`src/rtl/rcos_seq_ctrl.sv`:
```
// Sequencer for the time-shared raised-cosine FIR: buffers input samples, paces
// filter strobes, captures latency-matched results and runs zero-stuffing flushes.
module rcos_seq_ctrl #(
  parameter int unsigned DSIZE   = 8,
  parameter int unsigned OSIZE   = 19,
  parameter int unsigned SLOT    = 8,
  parameter int unsigned LAT     = 8,
  parameter int unsigned FDEPTH  = 4,
  parameter int unsigned FLUSH_N = 9
) (
  input  logic             clk,
  input  logic             n_rst,
  input  logic             s_valid,
  input  logic [DSIZE-1:0] s_data,
  output logic             s_ready,
  input  logic             flush,
  output logic             busy,
  output logic             f_din_en,
  output logic [DSIZE-1:0] f_din,
  input  logic [OSIZE-1:0] f_dout,
  output logic             m_valid,
  output logic [OSIZE-1:0] m_data,
  input  logic             m_ready,
  output logic             ovf_err,
  input  logic             clr_err
);

  localparam int unsigned AW   = $clog2(FDEPTH);
  localparam int unsigned FW   = AW + 1;
  localparam int unsigned CNTW = 8;
  localparam int unsigned FLW  = $clog2(FLUSH_N + 1);
  localparam int unsigned WTW  = $clog2(LAT + 1);

  typedef enum logic {
    ST_RUN   = 1'b0,
    ST_FLUSH = 1'b1
  } state_e;

  state_e           state_q, state_d;
  logic [DSIZE-1:0] mem_q [FDEPTH];
  logic [DSIZE-1:0] mem_d [FDEPTH];
  logic [AW-1:0]    wr_ptr_q, wr_ptr_d;
  logic [AW-1:0]    rd_ptr_q, rd_ptr_d;
  logic [FW-1:0]    fill_q, fill_d;
  logic [CNTW-1:0]  slot_q, slot_d;
  logic [FLW-1:0]   flush_left_q, flush_left_d;
  logic [WTW-1:0]   wait_q, wait_d;
  logic [LAT-1:0]   tag_stb_q, tag_stb_d;
  logic [LAT-1:0]   tag_real_q, tag_real_d;
  logic             f_din_en_q, f_din_en_d;
  logic [DSIZE-1:0] f_din_q, f_din_d;
  logic             m_valid_q, m_valid_d;
  logic [OSIZE-1:0] m_data_q, m_data_d;
  logic             ovf_q, ovf_d;

  logic fifo_full, fifo_empty;
  logic push, pop, fl_issue, issue, capture;

  assign fifo_full  = (fill_q == FW'(FDEPTH));
  assign fifo_empty = (fill_q == '0);
  assign s_ready    = !fifo_full && (state_q != ST_FLUSH);
  assign busy       = !fifo_empty || (|tag_stb_q) || (state_q == ST_FLUSH);

  assign push     = s_valid && s_ready;
  assign pop      = (state_q == ST_RUN) && !flush && (slot_q == '0) && !fifo_empty;
  assign fl_issue = (state_q == ST_FLUSH) && (flush_left_q != '0) && (slot_q == '0);
  assign issue    = pop || fl_issue;
  // Oldest tag lines up with the filter result becoming valid on f_dout.
  assign capture  = tag_real_q[LAT-1];

  assign f_din_en = f_din_en_q;
  assign f_din    = f_din_q;
  assign m_valid  = m_valid_q;
  assign m_data   = m_data_q;
  assign ovf_err  = ovf_q;

  always_comb begin
    state_d      = state_q;
    mem_d        = mem_q;
    wr_ptr_d     = wr_ptr_q;
    rd_ptr_d     = rd_ptr_q;
    fill_d       = fill_q + FW'(push) - FW'(pop);
    slot_d       = slot_q;
    flush_left_d = flush_left_q;
    wait_d       = wait_q;
    tag_stb_d    = {tag_stb_q[LAT-2:0], issue};
    tag_real_d   = {tag_real_q[LAT-2:0], pop};
    f_din_en_d   = issue;
    f_din_d      = pop ? mem_q[rd_ptr_q] : '0;
    m_valid_d    = m_valid_q;
    m_data_d     = m_data_q;
    ovf_d        = ovf_q;

    if (push) begin
      mem_d[wr_ptr_q] = s_data;
      wr_ptr_d        = wr_ptr_q + AW'(1);
    end
    if (pop) begin
      rd_ptr_d = rd_ptr_q + AW'(1);
    end

    // Slot pacing: reload on every strobe, count down and rest at zero.
    if (issue) begin
      slot_d = CNTW'(SLOT - 1);
    end else if (slot_q != '0) begin
      slot_d = slot_q - CNTW'(1);
    end

    case (state_q)
      ST_RUN: begin
        if (flush) begin
          state_d      = ST_FLUSH;
          flush_left_d = FLW'(FLUSH_N);
          wait_d       = '0;
        end
      end
      ST_FLUSH: begin
        if (fl_issue) begin
          flush_left_d = flush_left_q - FLW'(1);
          if (flush_left_q == FLW'(1)) begin
            wait_d = WTW'(LAT);
          end
        end else if (flush_left_q == '0) begin
          if (wait_q <= WTW'(1)) begin
            state_d = ST_RUN;
            wait_d  = '0;
          end else begin
            wait_d = wait_q - WTW'(1);
          end
        end
      end
      default: state_d = ST_RUN;
    endcase

    // Output register: a capture into a stalled register is dropped and flagged.
    if (clr_err) begin
      ovf_d = 1'b0;
    end
    if (m_valid_q && m_ready) begin
      m_valid_d = 1'b0;
    end
    if (capture) begin
      if (m_valid_q && !m_ready) begin
        ovf_d = 1'b1;
      end else begin
        m_valid_d = 1'b1;
        m_data_d  = f_dout;
      end
    end
  end

  always_ff @(posedge clk or negedge n_rst) begin
    if (!n_rst) begin
      state_q      <= ST_RUN;
      mem_q        <= '{default: '0};
      wr_ptr_q     <= '0;
      rd_ptr_q     <= '0;
      fill_q       <= '0;
      slot_q       <= '0;
      flush_left_q <= '0;
      wait_q       <= '0;
      tag_stb_q    <= '0;
      tag_real_q   <= '0;
      f_din_en_q   <= 1'b0;
      f_din_q      <= '0;
      m_valid_q    <= 1'b0;
      m_data_q     <= '0;
      ovf_q        <= 1'b0;
    end else begin
      state_q      <= state_d;
      mem_q        <= mem_d;
      wr_ptr_q     <= wr_ptr_d;
      rd_ptr_q     <= rd_ptr_d;
      fill_q       <= fill_d;
      slot_q       <= slot_d;
      flush_left_q <= flush_left_d;
      wait_q       <= wait_d;
      tag_stb_q    <= tag_stb_d;
      tag_real_q   <= tag_real_d;
      f_din_en_q   <= f_din_en_d;
      f_din_q      <= f_din_d;
      m_valid_q    <= m_valid_d;
      m_data_q     <= m_data_d;
      ovf_q        <= ovf_d;
    end
  end

endmodule

```
`config.mk`:
```
export PLATFORM = ihp-sg13g2
export DESIGN_NAME = rcos_seq_ctrl
export DESIGN_NICKNAME = d
export VERILOG_FILES = /design/src/rtl/rcos_seq_ctrl.sv
export SDC_FILE = /design/constraint.sdc
export NUM_CORES = 1
export LEC_CHECK = 0
export BUFFER_PORTS_ARGS = -buffer_cell sg13g2_buf_2
export CAP_MARGIN = 5
export CELL_PAD_IN_SITES_DETAIL_PLACEMENT = 1
export CELL_PAD_IN_SITES_GLOBAL_PLACEMENT = 2
export CORE_MARGIN = 22
export CORE_UTILIZATION = 45
export CTS_CLUSTER_SIZE = 4
export DETAILED_ROUTE_END_ITERATION = 8
export PLACE_DENSITY_LB_ADDON = 0.1
export REMOVE_ABC_BUFFERS = 1
export SYNTH_ARGS = -nofsm -noshare
export SYNTH_HDL_FRONTEND = slang
export SYNTH_SLANG_ARGS = --single-unit
```
`constraint.sdc`:
```
create_clock -name clk -period 2.3 [get_ports clk]
set_clock_uncertainty 0.15 [all_clocks]
set_input_delay 0.23 -clock clk [delete_from_list [all_inputs] [get_ports clk]]
set_output_delay 0.23 -clock clk [all_outputs]
set_load 0.03 [all_outputs]
```
==> results of run 1 <==
==> per-layer routing <==
layer | share of wire, % | GRT usage [%] | up-vias
Metal1 | - | - | 1377
Metal2 | 54 | 14.8 | 1192
Metal3 | 46 | 9.83 | 15
Metal4 | 0.25 | 0 | 2
Metal5 | 0.032 | 0 | -
==> final timing paths <==
| path | to | slack, ns | start | cells past startpoint |
|---|---|---|---|---|
| max | fill_q[2]$_DFF_PN0_ | 0.66 | slot_q[4]$_DFFE_PN0P_ | 5 |
| min | tag_real_q[5]$_DFF_PN0_ | 0.05 | tag_real_q[4]$_DFF_PN0_ | 0 |
| max reg2reg | fill_q[2]$_DFF_PN0_ | 0.66 | slot_q[4]$_DFFE_PN0P_ | 5 |
| min reg2reg | tag_real_q[5]$_DFF_PN0_ | 0.05 | tag_real_q[4]$_DFF_PN0_ | 0 |
| max in group asynchronous | slot_q[1]$_DFFE_PN0P_ | 1.04 | n_rst | 5 |
| min in group asynchronous | mem_q[6]$_DFFE_PN0P_ | 0.34 | n_rst | 2 |
==> sequential cells by signal, indices dropped and copies added (netlist names), 2 cells and up <==
signal        flops
flush_left_q      4
rd_ptr_q          2
slot_q            8
f_din             8
tag_stb_q         8
wr_ptr_q          2
m_data           19
fill_q            3
mem_q            32
tag_real_q        8
wait_q            4
==> layout by cell type (no fill, tap or decap), drive strengths merged, types with 4 or more instances in the layout <==
cell type and instances:
buf 106, dfrbpq 101, mux2 52, dlygate4sd3 32, inv 19, nand2 12, o21ai 12, nor2 11
nor2b 9, a21oi 9, nand2b 8, mux4 8, xnor2 7, nor3 7, nor4 6, or3 5
nand4 4, a21o 4
==> final cells by class <==
class	count	area, sq um	share of cell area (%)
timing repair buffer	121	1290	14.2
clock buffer	17	392	4.31
multi-input combinational	169	2350	25.9
clock inverter	11	59.9	0.659
inverter	8	43.5	0.479
sequential	101	4950	54.5
==> cell families after synthesis <==
group	count (synthesis)	synth area share [%]
buffers and inverters	18	1.59
AOI/OAI and AO/OA	26	3.47
muxes	60	16.8
DFF	101	66.7
and+or+nand+nor	73	9.44
xor gates and xnor gates	10	1.96
==> report_power, final <==
group	internal [mW]	switching, mW
combinational	0.557	0.396
sequential	3.01	0.213
clock	0.539	0.425
==> what timing repair did <==
item / in CTS / in global routing
gates resized for setup: 0 / 0
setup endpoints to repair: 0 / 0
hold buffers: 32 / 0
hold endpoints to repair: 59 / 0
==> per-stage QoR <==
stage	cells	utilization (%)
floorplan	278	-
global placement	367	50.7
detailed placement	367	50.7
CTS	427	56.8
global route	427	56.8
finish	427	56.8
==> impl_table.tex, run 1 <==
\begin{tabular}{lr}
\hline
Metric & Value \\
\hline
\multicolumn{2}{l}{\textbf{Timing}} \\
\quad Final worst setup slack & 0.656 ns \\
\quad Portion of the clock cycle consumed by the worst path in the final layout & 71.5\% \\
\quad Worst slew pin tran & 0.419 ns \\
\quad Worst slew margin & 83.3\% \\
\quad RSZ-0062 raised after global routing & no \\
\quad Pins over their fanout limit & 1 \\
\quad Number of slew-limit violations in the final report & 0 \\
\quad Final period demand of the worst path & 1.64 ns \\
\quad Max Clock Freq & 608 MHz \\
\quad Hold Worst Slack & 0.0457 ns \\
\quad Sum Neg Setup Slack & 0 ns \\
\quad Count of final setup violators & 0 \\
\quad Number of failing hold endpoints at the final stage & 0 \\
\multicolumn{2}{l}{\textbf{Finish}} \\
\quad Area Growth Syn to Fin & 22.5\% \\
\quad Post-layout nets & 451 \\
\quad Fraction of final layout cells with drive strength greater than 1 & 20.8\% \\
\quad N\_diodes & 0 \\
\quad Layout filler cell count & 918 \\
\quad Cell area after layout & 0.00909 sq mm \\
\multicolumn{2}{l}{\textbf{Drt}} \\
\quad Avg WL per Cell & 29.7 microns \\
\quad Total number of vias & 2586 \\
\quad Detail Route Metal3 WL & 5860 microns \\
\quad Initial DRC count & 80 \\
\quad Post-detailed-route count of antenna-violating nets & 0 \\
\quad First drt pass iteration count & 4 \\
\quad Wire length on Metal4 & 32 microns \\
\quad Routed wire length & 12700 microns \\
\quad DRT Metal2 WL & 6800 microns \\
\quad Avg Vias per Cell & 6.06 \\
\quad DRC viols & 0 \\
\multicolumn{2}{l}{\textbf{Setup path}} \\
\quad List of cells traversed by the critical path & nor4\_2 > nand4\_1 > inv\_1 > a21oi\_1 > xnor2\_1 \\
\quad Kind of capture point of the worst setup path & flop \\
\quad Largest delay share family, worst path & simple AND/OR/NAND/NOR gates \\
\quad Crit Path Max Fanout & 8 \\
\quad Bufs and invs on worst path & 1 \\
\quad CP peak stage delay & 0.43 ns \\
\quad Critical path startpoint category & flop \\
\quad Kind of critical path & flop to flop \\
\quad Signal arrival time at the worst endpoint & 1.71 ns \\
\quad Crit path required time & 2.37 ns \\
\quad Master of the slowest instance on the critical path & sg13g2\_nand4\_1 \\
\multicolumn{2}{l}{\textbf{Synthesis}} \\
\quad Main area contributors after synthesis & sg13g2\_dfrbpq\_1 67\%, sg13g2\_mux2\_1 13\%, sg13g2\_mux4\_1 4.1\% \\
\quad Most frequent cells after synthesis & 101 x sg13g2\_dfrbpq\_1, 52 x sg13g2\_mux2\_1, 12 x sg13g2\_nand2\_1, 12 x sg13g2\_o21ai\_1, 10 x sg13g2\_nor2\_1 \\
\quad Synthesized instance count & 288 \\
\quad Synthesized flop and latch total & 101 \\
\quad Avg Synthesized Cell Area & 25.8 sq um \\
\quad Post-synthesis cell type with the largest combined area & sg13g2\_dfrbpq\_1 \\
\quad Combined area of all synthesized cells & 0.00742 sq mm \\
\quad Yosys cell types & 30 \\
\quad Top-count cell post-synth & sg13g2\_dfrbpq\_1 \\
\quad Share of the synthesized area in the top cell type & 66.7\% \\
\quad Number of warnings issued by yosys & 1 \\
\quad Sequential-to-total area share from yosys stat & 66.7\% \\
\quad Dominant synthesized flop cell & sg13g2\_dfrbpq\_1 \\
\multicolumn{2}{l}{\textbf{Floorplan}} \\
\quad Core box area & 0.0160 sq mm \\
\quad Number of rows created at floorplan & 33 \\
\quad DIE WIDTH & 172 microns \\
\quad Overall die area & 0.0297 sq mm \\
\quad Initial cell density of the core & 46.4\% \\
\quad Io pins & 65 \\
\quad Well-tap cell count & 0 \\
\quad Die height & 172 microns \\
\multicolumn{2}{l}{\textbf{Placement}} \\
\quad Detailed-placement wirelength estimate & 9060 microns \\
\quad Setup WS pre-CTS & 0.654 ns \\
\quad RePlAce Congestion & 0.483 \\
\quad Number of buffers added on ports & 64 \\
\quad Placed cell area & 0.00811 sq mm \\
\multicolumn{2}{l}{\textbf{Pwr}} \\
\quad Post-layout total power & 5.14 mW \\
\quad Leakage power total & 461 nW \\
\quad Power density relative to cell area & 566 mW/mm\^{}2 \\
\quad Highest ir drop seen on vdd & 4300 uV \\
\multicolumn{2}{l}{\textbf{Clock tree}} \\
\quad Clock H-tree levels & 4 \\
\quad Clock tree from TritonCTS & done \\
\quad Buffers inserted during post-CTS setup optimization & 0 \\
\quad Clock buffer depth & 2 \\
\quad Root Buffer & sg13g2\_buf\_4 \\
\quad Clock slew seen by the registers of the worst setup and hold paths & 0.04 ns \\
\quad Clock sink count & 101 \\
\quad Clock latency on the worst-skew pair & 0.33 ns \\
\quad Number of clock buffers inserted by TritonCTS & 17 \\
\multicolumn{2}{l}{\textbf{Global routing}} \\
\quad Gr usage total & 6.02\% \\
\quad Antenna violations before repair & 0 \\
\quad Vias in the first global route & 2961 \\
\quad Wire length of the first global-routing pass & 19700 microns \\
\quad Overflow left after global routing & 0 \\
\quad Maximum number of pins on one net before global-route repair & 17 \\
\multicolumn{2}{l}{\textbf{Worst hold path}} \\
\quad Hold Crit Class & flop to flop \\
\multicolumn{2}{l}{\textbf{Flow run}} \\
\quad Number of maximum-capacitance violations & 0 \\
\multicolumn{2}{l}{\textbf{Status}} \\
\quad Violated checks & fanout limit \\
\quad Run status & finished, violations left \\
\hline
\end{tabular}
Note: power is estimated with default switching activity, not from simulation.
==> inputs of run 2 (changes only) <==
CORE_UTILIZATION = 41   (was 45)
clock period = 1.7 ns   (was 2.3 ns; I/O delays follow)
==> run 2 against run 1 <==
Effect of this change: the run still ends with fanout limit unresolved; critical path depth rose by 1; sequential share of layout area down 0.57 points; worst setup slack lost 0.47 ns; via count is 1.4% higher; largest power group unchanged; largest cell class unchanged; cell count up 2.6%; non-clock buffer count increased by 11; maximum frequency increased by 8.9%.
==> impl_table.tex, run 2 (synthesis results as in run 1) <==
\begin{tabular}{lr}
\hline
Metric & Value \\
\hline
\multicolumn{2}{l}{\textbf{Clock tree}} \\
\quad Clock H-tree levels & 4 \\
\quad Root Buffer & sg13g2\_buf\_4 \\
\quad Number of clock buffers inserted by TritonCTS & 17 \\
\quad Clock latency on the worst-skew pair & 0.33 ns \\
\quad Clock buffer depth & 2 \\
\quad Clock sink count & 101 \\
\quad PostCTS Resize Cnt & 0 \\
\quad Clock slew seen by the registers of the worst setup and hold paths & 0.04 ns \\
\quad Clock tree from TritonCTS & done \\
\multicolumn{2}{l}{\textbf{Setup path}} \\
\quad List of cells traversed by the critical path & nor2\_1 > a21oi\_2 > buf\_1 > nand2\_1 > or2\_1 > mux2\_1 \\
\quad Crit Path Max Fanout & 8 \\
\quad Kind of capture point of the worst setup path & flop \\
\quad Largest delay share family, worst path & simple AND/OR/NAND/NOR gates \\
\quad Master of the slowest instance on the critical path & sg13g2\_or2\_1 \\
\quad Bufs and invs on worst path & 1 \\
\quad Kind of critical path & flop to flop \\
\quad CP peak stage delay & 0.27 ns \\
\quad Crit path required time & 1.77 ns \\
\quad Critical path startpoint category & flop \\
\quad Signal arrival time at the worst endpoint & 1.58 ns \\
\multicolumn{2}{l}{\textbf{Global routing}} \\
\quad Maximum number of pins on one net before global-route repair & 17 \\
\quad Gr usage total & 5.74\% \\
\quad Vias in the first global route & 2978 \\
\quad Overflow left after global routing & 0 \\
\quad Wire length of the first global-routing pass & 20200 microns \\
\quad Antenna violations before repair & 0 \\
\multicolumn{2}{l}{\textbf{Timing}} \\
\quad Worst slew margin & 77.3\% \\
\quad Final period demand of the worst path & 1.51 ns \\
\quad Count of final setup violators & 0 \\
\quad Worst slew pin tran & 0.569 ns \\
\quad Number of failing hold endpoints at the final stage & 0 \\
\quad Number of slew-limit violations in the final report & 0 \\
\quad Final worst setup slack & 0.190 ns \\
\quad Sum Neg Setup Slack & 0 ns \\
\quad RSZ-0062 raised after global routing & no \\
\quad Portion of the clock cycle consumed by the worst path in the final layout & 88.8\% \\
\quad Pins over their fanout limit & 1 \\
\quad Max Clock Freq & 662 MHz \\
\multicolumn{2}{l}{\textbf{Drt}} \\
\quad Avg Vias per Cell & 5.98 \\
\quad First drt pass iteration count & 4 \\
\quad Wire length on Metal4 & 2 microns \\
\quad Initial DRC count & 33 \\
\quad DRT Metal2 WL & 7170 microns \\
\quad Detail Route Metal3 WL & 5860 microns \\
\quad Avg WL per Cell & 29.8 microns \\
\quad DRC viols & 0 \\
\quad Post-detailed-route count of antenna-violating nets & 0 \\
\quad Total number of vias & 2621 \\
\quad Routed wire length & 13000 microns \\
\multicolumn{2}{l}{\textbf{Floorplan}} \\
\quad Number of rows created at floorplan & 35 \\
\quad Die height & 179 microns \\
\quad DIE WIDTH & 179 microns \\
\quad Well-tap cell count & 0 \\
\quad Initial cell density of the core & 41.7\% \\
\quad Core box area & 0.0178 sq mm \\
\quad Overall die area & 0.0319 sq mm \\
\quad Io pins & 65 \\
\multicolumn{2}{l}{\textbf{Finish}} \\
\quad Cell area after layout & 0.00918 sq mm \\
\quad Non-Filler Instances & 438 \\
\quad Register area & 0.00495 sq mm \\
\quad N\_diodes & 0 \\
\quad Commonest non-fill, non-tap cell in the layout & sg13g2\_dfrbpq\_1 \\
\quad Post-layout nets & 462 \\
\quad Number of flip-flops in the largest register & 32 \\
\quad Fraction of final layout cells with drive strength greater than 1 & 19.9\% \\
\quad Area Growth Syn to Fin & 23.8\% \\
\quad Most used cells in the layout excluding fill and tap cells & 101 x sg13g2\_dfrbpq\_1, 64 x sg13g2\_buf\_2, 52 x sg13g2\_mux2\_1 \\
\quad Layout filler cell count & 1053 \\
\quad Area occupied by multi-input gates & 0.00235 sq mm \\
\quad Register containing the most flip-flops in the final layout & mem\_q \\
\multicolumn{2}{l}{\textbf{Placement}} \\
\quad Post-placement cell count & 374 \\
\quad RePlAce Congestion & 0.511 \\
\quad Placed cell area & 0.00816 sq mm \\
\quad Number of buffers added on ports & 64 \\
\quad Setup WS pre-CTS & 0.189 ns \\
\quad Detailed-placement wirelength estimate & 9400 microns \\
\multicolumn{2}{l}{\textbf{Status}} \\
\quad Violated checks & fanout limit \\
\quad Run status & finished, violations left \\
\multicolumn{2}{l}{\textbf{Flow run}} \\
\quad Number of maximum-capacitance violations & 0 \\
\multicolumn{2}{l}{\textbf{Pwr}} \\
\quad Leakage power total & 570 nW \\
\quad Power density relative to cell area & 758 mW/mm\^{}2 \\
\quad Highest ir drop seen on vdd & 5790 uV \\
\multicolumn{2}{l}{\textbf{Worst hold path}} \\
\quad Hold Crit Class & flop to flop \\
\hline
\end{tabular}
-- run 2: per-stage QoR --
stage / power (mW) / util [%] / hold WS [ns]
floorplan: 5.27 / - / 0.0336
global placement: 5.64 / 45.9 / 0.0381
detailed placement: 5.67 / 45.9 / 0.0360
CTS: 7.03 / 51.5 / 0.0432
global route: 7.28 / 51.6 / 0.0444
finish: 6.96 / 51.6 / 0.0436
-- run 2: final timing paths --
kind | start | endpoint | slack (ns) | cells after the start
max | fill_q[0]$_DFF_PN0_ | mem_q[21]$_DFFE_PN0P_ | 0.19 | 6
min | tag_real_q[2]$_DFF_PN0_ | tag_real_q[3]$_DFF_PN0_ | 0.04 | 0
max reg2reg | fill_q[0]$_DFF_PN0_ | mem_q[21]$_DFFE_PN0P_ | 0.19 | 6
min reg2reg | tag_real_q[2]$_DFF_PN0_ | tag_real_q[3]$_DFF_PN0_ | 0.04 | 0
max in group asynchronous | n_rst | flush_left_q[0]$_DFFE_PN0P_ | 0.60 | 4
min in group asynchronous | n_rst | m_data[11]$_DFFE_PN0P_ | 0.28 | 2
-- run 2: metal layers --
| layer | GRT usage (%) | up-vias | share of wire [%] |
|---|---|---|---|
| Metal3 | 9.12 | 2 | 45 |
| Metal1 | - | 1405 | - |
| Metal4 | 0 | 0 | 0.015 |
| Metal5 | 0 | - | 0 |
| Metal2 | 14.5 | 1214 | 55 |
-- run 2: timing repair --
item                       in CTS  in global routing
hold endpoints to repair       58                  0
setup endpoints to repair       0                  3
hold buffers                   33                  0
setup buffers                   0                  3
-- run 2: worst register-to-register path, stage by stage, from the launching register on --
cell,delay [ns]
sg13g2_dfrbpq_1,0.23
sg13g2_nor2_1,0.17
sg13g2_a21oi_2,0.14
sg13g2_buf_1,0.14
sg13g2_nand2_1,0.08
sg13g2_or2_1,0.27
sg13g2_mux2_1,0.22
-- run 2: cell type report --
cell class / count / area share [%]
repair buffers: 132 / 15.1
inverters: 8 / 0.474
clock buffers: 17 / 4.27
clock inverters: 11 / 0.652
multi-input cells: 169 / 25.6
flip-flops and latches: 101 / 53.9
-- run 2: power by group --
part | switching [mW] | internal, mW
clock | 0.572 | 0.729
sequential | 0.296 | 4.07
combinational | 0.526 | 0.766
total | 1.39 | 5.57
==> inputs of run 3 (changes only) <==
BUFFER_PORTS_ARGS = default   (was -buffer_cell sg13g2_buf_2)
CORE_UTILIZATION = 45   (was 41)
CTS_CLUSTER_SIZE = default   (was 4)
DONT_BUFFER_PORTS = 1   (was default)
==> run 3 against run 2 <==
Effect of this change: the run ends with hold timing, fanout limit unresolved; sequential share of layout area increased by 5.0 points; critical path depth did not move; core utilization rose by 0.91 points; sequential cell count unchanged; critical path type unchanged.
==> impl_table.tex, run 3 (synthesis results as in run 1) <==
\begin{tabular}{lr}
\hline
Metric & Value \\
\hline
\multicolumn{2}{l}{\textbf{Setup path}} \\
\quad Worst r2r dst & mem\_q[29]\$\_DFFE\_PN0P\_ \\
\quad Number of cell instances on the worst register-to-register path & 6 \\
\quad Worst flop-to-flop path startpoint & fill\_q[0]\$\_DFF\_PN0\_ \\
\quad Signal arrival time at the worst endpoint & 1.57 ns \\
\quad Kind of critical path & flop to flop \\
\quad Kind of capture point of the worst setup path & flop \\
\quad Flop-to-flop setup slack & 0.19 ns \\
\quad Crit path required time & 1.76 ns \\
\quad Crit Path Max Fanout & 8 \\
\quad Critical path startpoint category & flop \\
\multicolumn{2}{l}{\textbf{Finish}} \\
\quad Number of flip-flops in the largest register & 32 \\
\quad Cell area after layout & 0.00840 sq mm \\
\quad Commonest non-fill, non-tap cell in the layout & sg13g2\_dfrbpq\_1 \\
\quad Register containing the most flip-flops in the final layout & mem\_q \\
\quad Most used cells in the layout excluding fill and tap cells & 101 x sg13g2\_dfrbpq\_1, 52 x sg13g2\_mux2\_1, 32 x sg13g2\_dlygate4sd3\_1 \\
\quad N\_diodes & 0 \\
\quad Post-layout nets & 373 \\
\quad Area Growth Syn to Fin & 13.3\% \\
\quad Final core utilization & 52.5\% \\
\quad Fraction of final layout cells with drive strength greater than 1 & 6.59\% \\
\multicolumn{2}{l}{\textbf{Timing}} \\
\quad Number of failing hold endpoints at the final stage & 101 \\
\quad Pins over their fanout limit & 1 \\
\quad Hold Worst Slack & -0.209 ns \\
\quad RSZ-0062 raised after global routing & no \\
\quad Count of final setup violators & 0 \\
\quad Number of slew-limit violations in the final report & 0 \\
\quad Worst slew margin & 77.2\% \\
\quad Final period demand of the worst path & 1.51 ns \\
\quad Sum Neg Setup Slack & 0 ns \\
\quad Worst slew pin tran & 0.570 ns \\
\quad Portion of the clock cycle consumed by the worst path in the final layout & 88.5\% \\
\quad Max Clock Freq & 664 MHz \\
\multicolumn{2}{l}{\textbf{Placement}} \\
\quad RePlAce Congestion & 0.481 \\
\quad Number of buffers added on ports & 0 \\
\quad Detailed-placement wirelength estimate & 7700 microns \\
\quad Placed cell area & 0.00743 sq mm \\
\multicolumn{2}{l}{\textbf{Floorplan}} \\
\quad Io pins & 65 \\
\quad Core box area & 0.0160 sq mm \\
\quad Well-tap cell count & 0 \\
\quad Number of rows created at floorplan & 33 \\
\quad Die height & 172 microns \\
\quad Initial cell density of the core & 46.4\% \\
\quad DIE WIDTH & 172 microns \\
\quad Overall die area & 0.0297 sq mm \\
\multicolumn{2}{l}{\textbf{Global routing}} \\
\quad Gr usage total & 5.69\% \\
\quad Antenna violations before repair & 0 \\
\quad Overflow left after global routing & 0 \\
\quad Wire length of the first global-routing pass & 18500 microns \\
\quad Vias in the first global route & 2630 \\
\quad Maximum number of pins on one net before global-route repair & 102 \\
\multicolumn{2}{l}{\textbf{Drt}} \\
\quad Post-detailed-route count of antenna-violating nets & 0 \\
\quad Routed wire length & 11900 microns \\
\quad Avg Vias per Cell & 6.64 \\
\quad Avg WL per Cell & 34.1 microns \\
\quad DRC viols & 0 \\
\quad First drt pass iteration count & 4 \\
\quad Initial DRC count & 89 \\
\quad Total number of vias & 2317 \\
\multicolumn{2}{l}{\textbf{Pwr}} \\
\quad Post-layout total power & 6.85 mW \\
\quad Net switching power of the design & 1.36 mW \\
\quad Leakage power total & 506 nW \\
\quad Switching share of power & 19.8\% \\
\quad Power share of the sequential group & 64.9\% \\
\quad Combinational share of power & 15.9\% \\
\quad Power density relative to cell area & 816 mW/mm\^{}2 \\
\quad Fraction of power consumed by the clock network & 19.2\% \\
\quad Highest ir drop seen on vdd & 7880 uV \\
\quad Internal power & 5.49 mW \\
\multicolumn{2}{l}{\textbf{Flow run}} \\
\quad Number of maximum-capacitance violations & 0 \\
\multicolumn{2}{l}{\textbf{Clock tree}} \\
\quad Clock H-tree levels & 4 \\
\quad Number of clock buffers inserted by TritonCTS & 17 \\
\quad Clock slew seen by the registers of the worst setup and hold paths & 0.04 ns \\
\quad Root Buffer & sg13g2\_buf\_4 \\
\quad Hold buffer count at CTS & 32 \\
\quad Clock tree from TritonCTS & done \\
\quad Clock latency on the worst-skew pair & 0.33 ns \\
\quad PostCTS Resize Cnt & 0 \\
\quad Clock buffer depth & 2 \\
\quad Clock sink count & 101 \\
\quad Buffers inserted during post-CTS setup optimization & 0 \\
\multicolumn{2}{l}{\textbf{Worst hold path}} \\
\quad Hold Crit Class & input pin to async pin \\
\multicolumn{2}{l}{\textbf{Status}} \\
\quad Run status & finished, violations left \\
\quad Violated checks & hold timing, fanout limit \\
\hline
\end{tabular}
-- run 3: changes by cell type in the layout (fill, tap and decap cells not counted), sizes merged --
cell,previous run,this run
buf,116,28
dlygate4sd3,33,32
-- run 3: area by class of cell --
class                           instances  area [sq um]
Clock inverter                         11          59.9
Clock buffer                           17           392
Sequential cell                       101          4950
Inverter                                8          43.5
Timing Repair Buffer                   43           606
Fill cell                             912          7590
Multi-Input combinational cell        169          2350
-- run 3: critical path: stages, from the launching register on --
cell             delay, ns
sg13g2_dfrbpq_1       0.25
sg13g2_nor2_1         0.11
sg13g2_a21oi_2        0.12
sg13g2_buf_1          0.17
sg13g2_nand2b_1       0.09
sg13g2_nor2_2         0.26
sg13g2_mux2_1         0.23
-- run 3: metal layers --
metal | vias to the layer above | wire length, microns | GRT usage (%) | share of wire [%]
Metal5 | - | 0 | 0 | 0
Metal4 | 0 | 9 | 0 | 0.076
Metal3 | 4 | 5610 | 9.30 | 47
Metal2 | 1088 | 6290 | 14.0 | 53
Metal1 | 1225 | - | - | -
-- run 3: worst max path at each step --
stage	startpoint	endpoint
after global placement	fill_q[0]$_DFF_PN0_	mem_q[2]$_DFFE_PN0P_
after CTS	fill_q[0]$_DFF_PN0_	mem_q[7]$_DFFE_PN0P_
after floorplan	slot_q[4]$_DFFE_PN0P_	fill_q[2]$_DFF_PN0_
after detailed placement	fill_q[0]$_DFF_PN0_	mem_q[3]$_DFFE_PN0P_
after global routing	fill_q[0]$_DFF_PN0_	mem_q[25]$_DFFE_PN0P_
final	fill_q[0]$_DFF_PN0_	mem_q[29]$_DFFE_PN0P_
-- run 3: metrics by stage --
stage | setup slack [ns] | instances
finish | 0.195 | 349
global route | 0.0270 | 349
CTS | 0.156 | 349
detailed placement | 0.170 | 289
global placement | 0.225 | 289
floorplan | 0.190 | 278
-- run 3: power groups by stage --
| stage | clock network [mW] | logic [mW] | registers (mW) |
|---|---|---|---|
| after global placement | 0 | 1.03 | 4.48 |
| after global routing | 1.43 | 1.21 | 4.51 |
| after CTS | 1.35 | 1.10 | 4.46 |
| after detailed placement | 0 | 1.05 | 4.49 |
| after floorplan | 0 | 0.844 | 4.42 |
| final | 1.31 | 1.09 | 4.45 |
